===== src/rtl/diod_pkg.sv =====
// Shared definitions for the diode controller: arbiter FSM state codes,
// the default DAC word width and a saturating timer increment.
package diod_pkg;

  localparam int DATA_W_DEF = 8;

  localparam logic [2:0] ST_IDLE      = 3'd0;
  localparam logic [2:0] ST_START     = 3'd1;
  localparam logic [2:0] ST_WAIT_LOW  = 3'd2;
  localparam logic [2:0] ST_WAIT_HIGH = 3'd3;
  localparam logic [2:0] ST_GAP       = 3'd4;

  typedef enum logic [2:0] {
    IDLE      = ST_IDLE,
    START     = ST_START,
    WAIT_LOW  = ST_WAIT_LOW,
    WAIT_HIGH = ST_WAIT_HIGH,
    GAP       = ST_GAP
  } state_t;

  function automatic logic [7:0] sat_inc8(input logic [7:0] v);
    return (v == 8'hFF) ? v : v + 8'd1;
  endfunction

endpackage


===== src/rtl/rr_pick.sv =====
// Combinational round-robin picker: first set request bit searching upward
// from pointer+1, wrapping at N_CH.
module rr_pick #(
  parameter int N_CH = 2,
  parameter int PW   = 1
) (
  input  logic [N_CH-1:0] req,
  input  logic [PW-1:0]   pointer,
  output logic [PW-1:0]   winner,
  output logic            valid
);

  logic [PW-1:0] cand [N_CH];

  generate
    for (genvar gi = 0; gi < N_CH; gi++) begin : g_cand
      assign cand[gi] = PW'((int'(pointer) + gi + 1) % N_CH);
    end
  endgenerate

  // Walk from the farthest candidate back so the nearest one wins.
  always_comb begin
    winner = '0;
    valid  = 1'b0;
    for (int k = N_CH - 1; k >= 0; k--) begin
      if (req[cand[k]]) begin
        winner = cand[k];
        valid  = 1'b1;
      end
    end
  end

endmodule


===== src/rtl/spi_dac_arbiter.sv =====
// Round-robin arbiter sharing one spi_module DAC link between N_CH channel
// controllers; tracks each frame on SS, then acks the owner or flags a timeout.
module spi_dac_arbiter
  import diod_pkg::*;
#(
  parameter int N_CH    = 2,
  parameter int DATA_W  = DATA_W_DEF,
  parameter int TIMEOUT = 255,
  parameter int GAP_CYC = 4
) (
  input  logic                     clk,
  input  logic                     reset,
  input  logic [N_CH-1:0]          req,
  input  logic [N_CH*DATA_W-1:0]   req_data,
  input  logic                     spi_ss,
  output logic                     spi_start,
  output logic [DATA_W-1:0]        spi_data,
  output logic [N_CH-1:0]          grant,
  output logic [N_CH-1:0]          ack,
  output logic                     err,
  output logic                     busy,
  output logic [2:0]               debug_state
);

  localparam int         PW        = $clog2(N_CH);
  localparam logic [7:0] TIMEOUT_C = 8'(TIMEOUT);
  localparam logic [3:0] GAP_LAST  = (GAP_CYC == 0) ? 4'd0 : 4'(GAP_CYC - 1);

  logic [DATA_W-1:0] words [N_CH];

  generate
    for (genvar gi = 0; gi < N_CH; gi++) begin : g_words
      assign words[gi] = req_data[gi*DATA_W +: DATA_W];
    end
  endgenerate

  state_t            state_q, state_d;
  logic [7:0]        timer_q, timer_d;
  logic [3:0]        gap_q, gap_d;
  logic [PW-1:0]     ptr_q, ptr_d;
  logic [N_CH-1:0]   grant_q, grant_d;
  logic [N_CH-1:0]   ack_q, ack_d;
  logic [DATA_W-1:0] data_q, data_d;
  logic              start_q, start_d;
  logic              err_q, err_d;
  logic              busy_q, busy_d;

  logic [PW-1:0] pick_winner;
  logic          pick_valid;
  logic [7:0]    timer_inc;

  rr_pick #(
    .N_CH (N_CH),
    .PW   (PW)
  ) u_rr_pick (
    .req     (req),
    .pointer (ptr_q),
    .winner  (pick_winner),
    .valid   (pick_valid)
  );

  assign timer_inc = sat_inc8(timer_q);

  always_comb begin
    state_d = state_q;
    timer_d = timer_q;
    gap_d   = gap_q;
    ptr_d   = ptr_q;
    grant_d = grant_q;
    data_d  = data_q;
    start_d = 1'b0;
    ack_d   = '0;
    err_d   = 1'b0;

    case (state_q)
      IDLE: begin
        grant_d = '0;
        if (pick_valid) begin
          grant_d[pick_winner] = 1'b1;
          data_d  = words[pick_winner];
          ptr_d   = pick_winner;
          state_d = START;
        end
      end
      // Start is registered, so its pulse lands in the first WAIT_LOW cycle.
      START: begin
        start_d = 1'b1;
        timer_d = '0;
        state_d = WAIT_LOW;
      end
      WAIT_LOW: begin
        if (!spi_ss) begin
          timer_d = '0;
          state_d = WAIT_HIGH;
        end else begin
          timer_d = timer_inc;
          if (timer_inc == TIMEOUT_C) begin
            err_d   = 1'b1;
            gap_d   = '0;
            state_d = GAP;
          end
        end
      end
      WAIT_HIGH: begin
        if (spi_ss) begin
          ack_d   = grant_q;
          gap_d   = '0;
          state_d = GAP;
        end else begin
          timer_d = timer_inc;
          if (timer_inc == TIMEOUT_C) begin
            err_d   = 1'b1;
            gap_d   = '0;
            state_d = GAP;
          end
        end
      end
      GAP: begin
        if (gap_q == GAP_LAST) begin
          grant_d = '0;
          state_d = IDLE;
        end else begin
          gap_d = gap_q + 4'd1;
        end
      end
      default: begin
        grant_d = '0;
        state_d = IDLE;
      end
    endcase

    busy_d = (state_d != IDLE);
  end

  always_ff @(posedge clk) begin
    if (reset) begin
      state_q <= IDLE;
      timer_q <= '0;
      gap_q   <= '0;
      ptr_q   <= PW'(N_CH - 1);
      grant_q <= '0;
      ack_q   <= '0;
      data_q  <= '0;
      start_q <= 1'b0;
      err_q   <= 1'b0;
      busy_q  <= 1'b0;
    end else begin
      state_q <= state_d;
      timer_q <= timer_d;
      gap_q   <= gap_d;
      ptr_q   <= ptr_d;
      grant_q <= grant_d;
      ack_q   <= ack_d;
      data_q  <= data_d;
      start_q <= start_d;
      err_q   <= err_d;
      busy_q  <= busy_d;
    end
  end

  assign spi_start   = start_q;
  assign spi_data    = data_q;
  assign grant       = grant_q;
  assign ack         = ack_q;
  assign err         = err_q;
  assign busy        = busy_q;
  assign debug_state = state_q;

endmodule


===== config.mk =====
export PLATFORM = ihp-sg13g2
export DESIGN_NAME = spi_dac_arbiter
export DESIGN_NICKNAME = d
export VERILOG_FILES = /design/src/rtl/diod_pkg.sv /design/src/rtl/rr_pick.sv /design/src/rtl/spi_dac_arbiter.sv
export SDC_FILE = /design/constraint.sdc
export NUM_CORES = 1
export LEC_CHECK = 0
export ABC_AREA = 1
export CORE_UTILIZATION = 45
export CTS_BUF_LIST = sg13g2_buf_8
export CTS_CLUSTER_SIZE = 6
export DETAILED_ROUTE_END_ITERATION = 6
export DONT_BUFFER_PORTS = 1
export PLACE_DENSITY_LB_ADDON = 0.3
export SLEW_MARGIN = 20
export SYNTH_ARGS = -nofsm -noshare
export SYNTH_HDL_FRONTEND = slang
export SYNTH_SLANG_ARGS = --single-unit
export TNS_END_PERCENT = 50

===== constraint.sdc =====
create_clock -name clk -period 1.45 [get_ports clk]
set_input_delay 0.145 -clock clk [delete_from_list [all_inputs] [get_ports clk]]
set_output_delay 0.145 -clock clk [all_outputs]
set_load 0.01 [all_outputs]

==> results of run 1 <==
-- power groups by stage --
stage	registers (W)	logic (W)	clock network [W]
after CTS	0.00136	0.000273	0.000705
final	0.00136	0.000284	0.000688
after floorplan	0.00135	0.000215	0
after global placement	0.00137	0.000270	0
after global routing	0.00137	0.000322	0.000746
after detailed placement	0.00137	0.000272	0
-- final cells by class --
type / instances / area, µm²
multi-input combinational: 152 / 1360
clock inverter: 1 / 5.44
clock buffer: 9 / 212
sequential: 31 / 1520
timing repair buffer: 19 / 143
tie: 31 / 225
inverter: 24 / 134
fill: 384 / 2910
-- flip-flops by register name (all words and copies together), names as in the netlist --
name	count
spi_data	8
timer_q	8
gap_q	4
debug_state	3
ack	2
grant	2
busy	1
err	1
ptr_q	1
spi_start	1
-- stage by stage --
step	worst slack, ns	total power, W	utilization
finish	0.0864	0.00233	0.553
global route	-0.0255	0.00244	0.553
CTS	0.0470	0.00234	0.544
detailed placement	-0.000655	0.00164	0.508
global placement	0.103	0.00164	0.508
floorplan	0.165	0.00156	-
-- kinds of logic after synthesis --
group,count (synthesis),synth area share
DFF,31,0.497
xor gates and xnor gates,4,0.0190
AOI/OAI and AO/OA,52,0.157
other,1,0.00237
buffers and inverters,29,0.0635
and+or+nand+nor,96,0.262
-- worst min-delay path by stage --
stage	from	depth (start not counted)	slack, ns	to
after floorplan	req_data[10]	2	0.25	spi_data[2]
after global placement	reset	1	0.21	timer_q[1]
after detailed placement	reset	1	0.21	timer_q[0]
after CTS	reset	1	0.03	timer_q[1]
after global routing	reset	1	0.03	timer_q[4]
final	reset	1	0.03	timer_q[1]
-- cell usage after synthesis, drive strengths merged --
master and instances:
o21ai 15, a22oi 1, inv 24, and3 2, nand4 1, nor2 18
buf 5, nor3 12, nor4 1, nand3 5, tiehi 1, dfrbpq 31
nor2b 7, a21oi 36, nand2b 1, nand2 49, xnor2 4
-- worst reg2reg max path, stage by stage, from the launching register on --
cell      delay [ns]
dfrbpq_2        0.20
nand3_1         0.14
nor3_2          0.13
nand4_1         0.13
buf_2           0.12
o21ai_1         0.05
nand2_2         0.07
nor2_2          0.14
buf_1           0.11
nor3_1          0.03
nor3_1          0.09
nor2b_1         0.05
-- metal layers --
metal	vias up	routed length, µm
Metal5	-	0
Metal4	0	84
Metal3	20	2140
Metal2	605	3040
Metal1	803	-
-- cells in the final DEF (no fill, tap or decap), types with 5 or more instances in the layout --
cell,count
nand3_1,5
tiehi,31
buf_8,9
o21ai_1,15
nor2_1,14
nor3_1,9
buf_1,16
nand2_1,45
dfrbpq_1,28
inv_1,23
a21oi_1,35
-- timing repair --
action	4_1_cts	5_1_grt
cloned	0	0
setup endpoints to repair	1	16
setup buffers	2	4
pin swaps	0	5
gates resized for setup	0	10
hold buffers	0	0
==> run summary, run 1 <==
status = completed
final hold slack = 0.0309 ns
mean routed wirelength per cell = 19.7 µm
die area = 0.0138 mm²
Relative slew margins = 0.841
f_max = 733 MHz
CP Capture Type = flip-flop
largest cells by area after synthesis = dfrbpq_1 (50%), nand2_1 (11%), a21oi_1 (10%), o21ai_1 (4.5%), inv_1 (3.9%)
max-fanout violation count = 0
Power Density = 646 mW/mm²
Yosys top cell by area = dfrbpq_1
Worst R2R Start = timer_q[1]
P_sw = 0.000477 W
share of layout cells above drive strength 1 = 0.120
syn avg cell area = 14.4 µm²
hold crit path type = in -> reg
detailed router's first-iteration violation count = 41
Clk pwr share = 0.295
Max-cap violations = 0
First-pass DRT Iterations = 4
Tcrit/Tclk final = 0.940
crit path DAT = 1.41 ns
Final TNS setup = 0 ns
worst path cell trace = nand3_1 -> nor3_2 -> nand4_1 -> buf_2 -> o21ai_1 -> nand2_2 -> nor2_2 -> buf_1 -> nor3_1 -> nor3_1 -> nor2b_1
top cell type's share of synthesized area = 0.497
Tapcells = 0
Sink Count = 31
Most Crowded Layer GR = Metal2
CTS buffer count = 9
Metal2 usage in global routing = 0.154
detailed placer's ending HPWL = 4080 µm
Sequential Power Share = 0.583
IO Port Bufs = 0
delay-heaviest family, CP = simple AND/OR/NAND/NOR gates
gr usage total = 0.0576
Setup Viol. Count Final = 0
Die W = 117 µm
Max H-tree Level = 3
placed inst area = 0.00331 mm²
Vias = 1428
clock latency at the later pin of the worst-skew pair = 0.17 ns
RD Place Congestion = 0.463
number of global-route vias before repair = 1486
row count = 21
RSZ-0062 raised after global routing = true
CP Launch Type = flip-flop
worst path required time = 1.50 ns
Slew @ Worst Pin = 0.400 ns
slowest CP cell = dfrbpq_2
Diodes inserted = 0
Worst-path clk slew = 0.02 ns
final WL = 5260 µm
drt drc = 0
Tmin final = 1.36 ns
Worst VDD drop = 0.00278 V
Metal4 Use GR = 0
vias per inst = 5.35
sw frac = 0.205
synth unique cells = 25
Layout Cells excl Fill = 267
Final Hold Viols = 0
Clock Path Buffers = 2
die height = 117 µm
Crit. Startpoint = timer_q[1]
static leakage = 194 nW
reg-to-reg critical path endpoint = gap_q[3]
CP Buf/Inv Count = 2
Clk Tree Root Cell = buf_8
synthesized flop and latch total = 31
initial antenna violation count = 0
Worst Path Max Fanout = 6
global-route wire length before repair = 8600 µm
internal reg-to-reg setup slack = 0.09 ns
Setup Skew = 0.00219 ns
Int Power = 0.00185 W
Metal3 usage = 0.0852
Critical Path End = gap_q[3]
GRT overflow = 0
cell count along the critical path = 11
Final Cell Area = 0.00360 mm²
largest net degree at the start of global routing = 19
initial core utilization = 0.469
Ys Warns = 1
# IOs = 39
CORE AREA = 0.00652 mm²
Synth Instances = 213
Logic pwr share = 0.122
register area share after synthesis = 0.497
area added between synthesis and finish = 17.9%
final net count = 289
Cells after DPL = 251
Setup CP Type = reg -> reg
worst r2r path cells = 11
CTS tree = done
max incr delay on CP = 0.20 ns
Slew Viols, Final = 0
Cell Area, Synth = 0.00306 mm²
DRT antenna net count = 0
most used cell, CP = nor3_1
Note: power is estimated with default switching activity, not from simulation.
==> inputs of run 2 (changes only) <==
Settings changed: CELL_PAD_IN_SITES_DETAIL_PLACEMENT set to 0, CELL_PAD_IN_SITES_GLOBAL_PLACEMENT set to 2, CORE_UTILIZATION 45 to 40, SETUP_SLACK_MARGIN set to 0.4.
Clock period 1.45 ns to 1.5 ns, I/O delays scaled along.
==> run summary, run 2 (synthesis gave the netlist of run 1 again) <==
most frequent cells in the layout = nand2_1 (44), a21oi_1 (34), tiehi (31)
status = completed
clock latency at the later pin of the worst-skew pair = 0.17 ns (about the same)
detailed placer's ending HPWL = 4300 µm (+5.4%)
CTS buffer count = 9 (unchanged)
Tcrit/Tclk final = 0.937 (-0.00329)
drt drc = 0 (unchanged)
die area = 0.0150 mm² (+8.7%)
routed length on Metal3 = 2520 µm (+18%)
max-fanout violation count = 0 (unchanged)
Sequential Power Share = 0.560 (-0.023)
RD Place Congestion = 0.488 (+5.5%)
IO Port Bufs = 0 (unchanged)
First-pass DRT Iterations = 4 (unchanged)
Worst R2R Start = timer_q[1]
Setup Skew = 0.00404 ns (+0.00186 ns)
final WL = 5990 µm (+14%)
P_sw = 0.000505 W (+5.9%)
Clock Path Buffers = 2 (unchanged)
# IOs = 39 (unchanged)
worst r2r path cells = 15 (+4)
hold path cells = 1 (unchanged)
initial antenna violation count = 0 (unchanged)
Slew Viols, Final = 0 (unchanged)
share of layout cells above drive strength 1 = 0.164 (+0.0439)
die height = 122 µm (+4.3%)
mean routed wirelength per cell = 20.9 µm (+6.0%)
sw frac = 0.217 (+0.0119)
CORE AREA = 0.00722 mm² (+11%)
detailed router's first-iteration violation count = 85 (+110%)
CTS tree = done
Int Power = 0.00183 W (-1.4%)
Layout Cells excl Fill = 287 (+7.5%)
Cells after DPL = 254 (+1.2%)
Metal4 WL = 165 µm (+96%)
vias per inst = 5.37 (+0.46%)
Die W = 122 µm (+4.3%)
Logic pwr share = 0.137 (+0.015)
largest net degree at the start of global routing = 19 (unchanged)
Hold Crit Start = reset
RSZ-0062 raised after global routing = true
static leakage = 226 nW (+16%)
commonest non-fill, non-tap cell in the layout = nand2_1
CP Capture Type = flip-flop
Routed Metal2 length = 3300 µm (+8.6%)
hold crit path type = in -> reg
crit path DAT = 1.46 ns (+0.05 ns)
area added between synthesis and finish = 24.0%
Max-cap violations = 0 (unchanged)
f_max = 711 MHz (-3.0%)
Clk pwr share = 0.304 (+0.009)
Sink Count = 31 (unchanged)
final net count = 303 (+4.8%)
number of global-route vias before repair = 1627 (+9.5%)
DRT antenna net count = 0 (unchanged)
global-route wire length before repair = 9800 µm (+14%)
Worst Path Max Fanout = 6 (unchanged)
Crit. Startpoint = timer_q[1]
gr usage total = 0.0585 (+0.000893)
Setup Viol. Count Final = 0 (unchanged)
CP Launch Type = flip-flop
row count = 22 (+4.8%)
Clk Tree Root Cell = buf_8
Final Hold Viols = 0 (unchanged)
GRT overflow = 0 (unchanged)
Relative slew margins = 0.924 (+0.0831)
hold buffers post-CTS = 0 (unchanged)
pre-CTS setup slack = 0.0712 ns (+0.0719 ns)
Vias = 1542 (+8.0%)
Setup CP Type = reg -> reg
initial core utilization = 0.423 (-0.0461)
Worst VDD drop = 0.00476 V (+71%)
Slew @ Worst Pin = 0.191 ns (-0.208 ns)
Worst-path clk slew = 0.03 ns (about the same)
worst path required time = 1.55 ns (+0.05 ns)
setup slack after layout = 0.0943 ns (+0.00792 ns)
Diodes inserted = 0 (unchanged)
Tapcells = 0 (unchanged)
FILL cells = 446 (+16%)
Max H-tree Level = 3 (unchanged)
Tmin final = 1.41 ns (+0.0421 ns)
Power Density = 615 mW/mm² (-4.9%)
==> run 2: cell type report <==
class | instances | area (µm²) | area share
Clock inverter | 7 | 38.1 | 0.0100
Inverter | 24 | 136 | 0.0359
Multi-Input combinational cell | 152 | 1390 | 0.367
Sequential cell | 31 | 1530 | 0.402
Tie cell | 31 | 225 | 0.0593
Clock buffer | 9 | 212 | 0.0560
Timing Repair Buffer | 33 | 265 | 0.0699
==> run 2: power groups by stage <==
stage	sequential [W]	combinational, W	clock, W
after floorplan	0.00130	0.000208	0
after global placement	0.00132	0.000284	0
after detailed placement	0.00132	0.000279	0
after CTS	0.00131	0.000305	0.000728
after global routing	0.00132	0.000360	0.000765
final	0.00130	0.000318	0.000708
==> run 2: stage by stage <==
| step | area [µm²] | power [W] | setup TNS [ns] | utilization | hold slack, ns |
|---|---|---|---|---|---|
| final | 3790 | 0.00233 | 0 | 0.525 | 0.0332 |
| after CTS | 3750 | 0.00234 | 0 | 0.519 | 0.0328 |
| after global placement | 3330 | 0.00160 | 0 | 0.462 | 0.216 |
| after detailed placement | 3330 | 0.00160 | 0 | 0.462 | 0.215 |
| after global routing | 3790 | 0.00244 | -0.0401 | 0.525 | 0.0255 |
| after floorplan | 3280 | 0.00151 | 0 | - | 0.260 |
==> run 2: worst max-delay path, cell delays in order (launching register included) <==
cell and delay (ns):
dfrbpq_2 0.19, nand3_1 0.09, buf_1 0.09, buf_1 0.06
buf_1 0.07, buf_1 0.06, buf_1 0.07, nand2_2 0.06
o21ai_1 0.12, nand2_2 0.07, nor2_2 0.15, nor2b_2 0.07
nor2_2 0.06, nand2_1 0.05, nand2_1 0.04, nand2_2 0.04
==> run 2: metal layers <==
metal   track usage  share of wire
Metal5            0         0.0012
Metal2        0.154           0.55
Metal4            0          0.028
Metal3       0.0881           0.42
==> run 2: final timing paths <==
kind,end,slack [ns]
setup / recovery,busy,0.09
setup reg to reg,busy,0.09
hold / removal,debug_state[1],0.03
hold reg to reg,timer_q[3],0.31
==> run 2: timing repair <==
| action | CTS | global route |
|---|---|---|
| endpoints found under the setup margin | 24 | 25 |
| gates resized for setup | 14 | 10 |
| setup buffers | 16 | 1 |
| cloned | 0 | 0 |
| pin swaps | 6 | 6 |
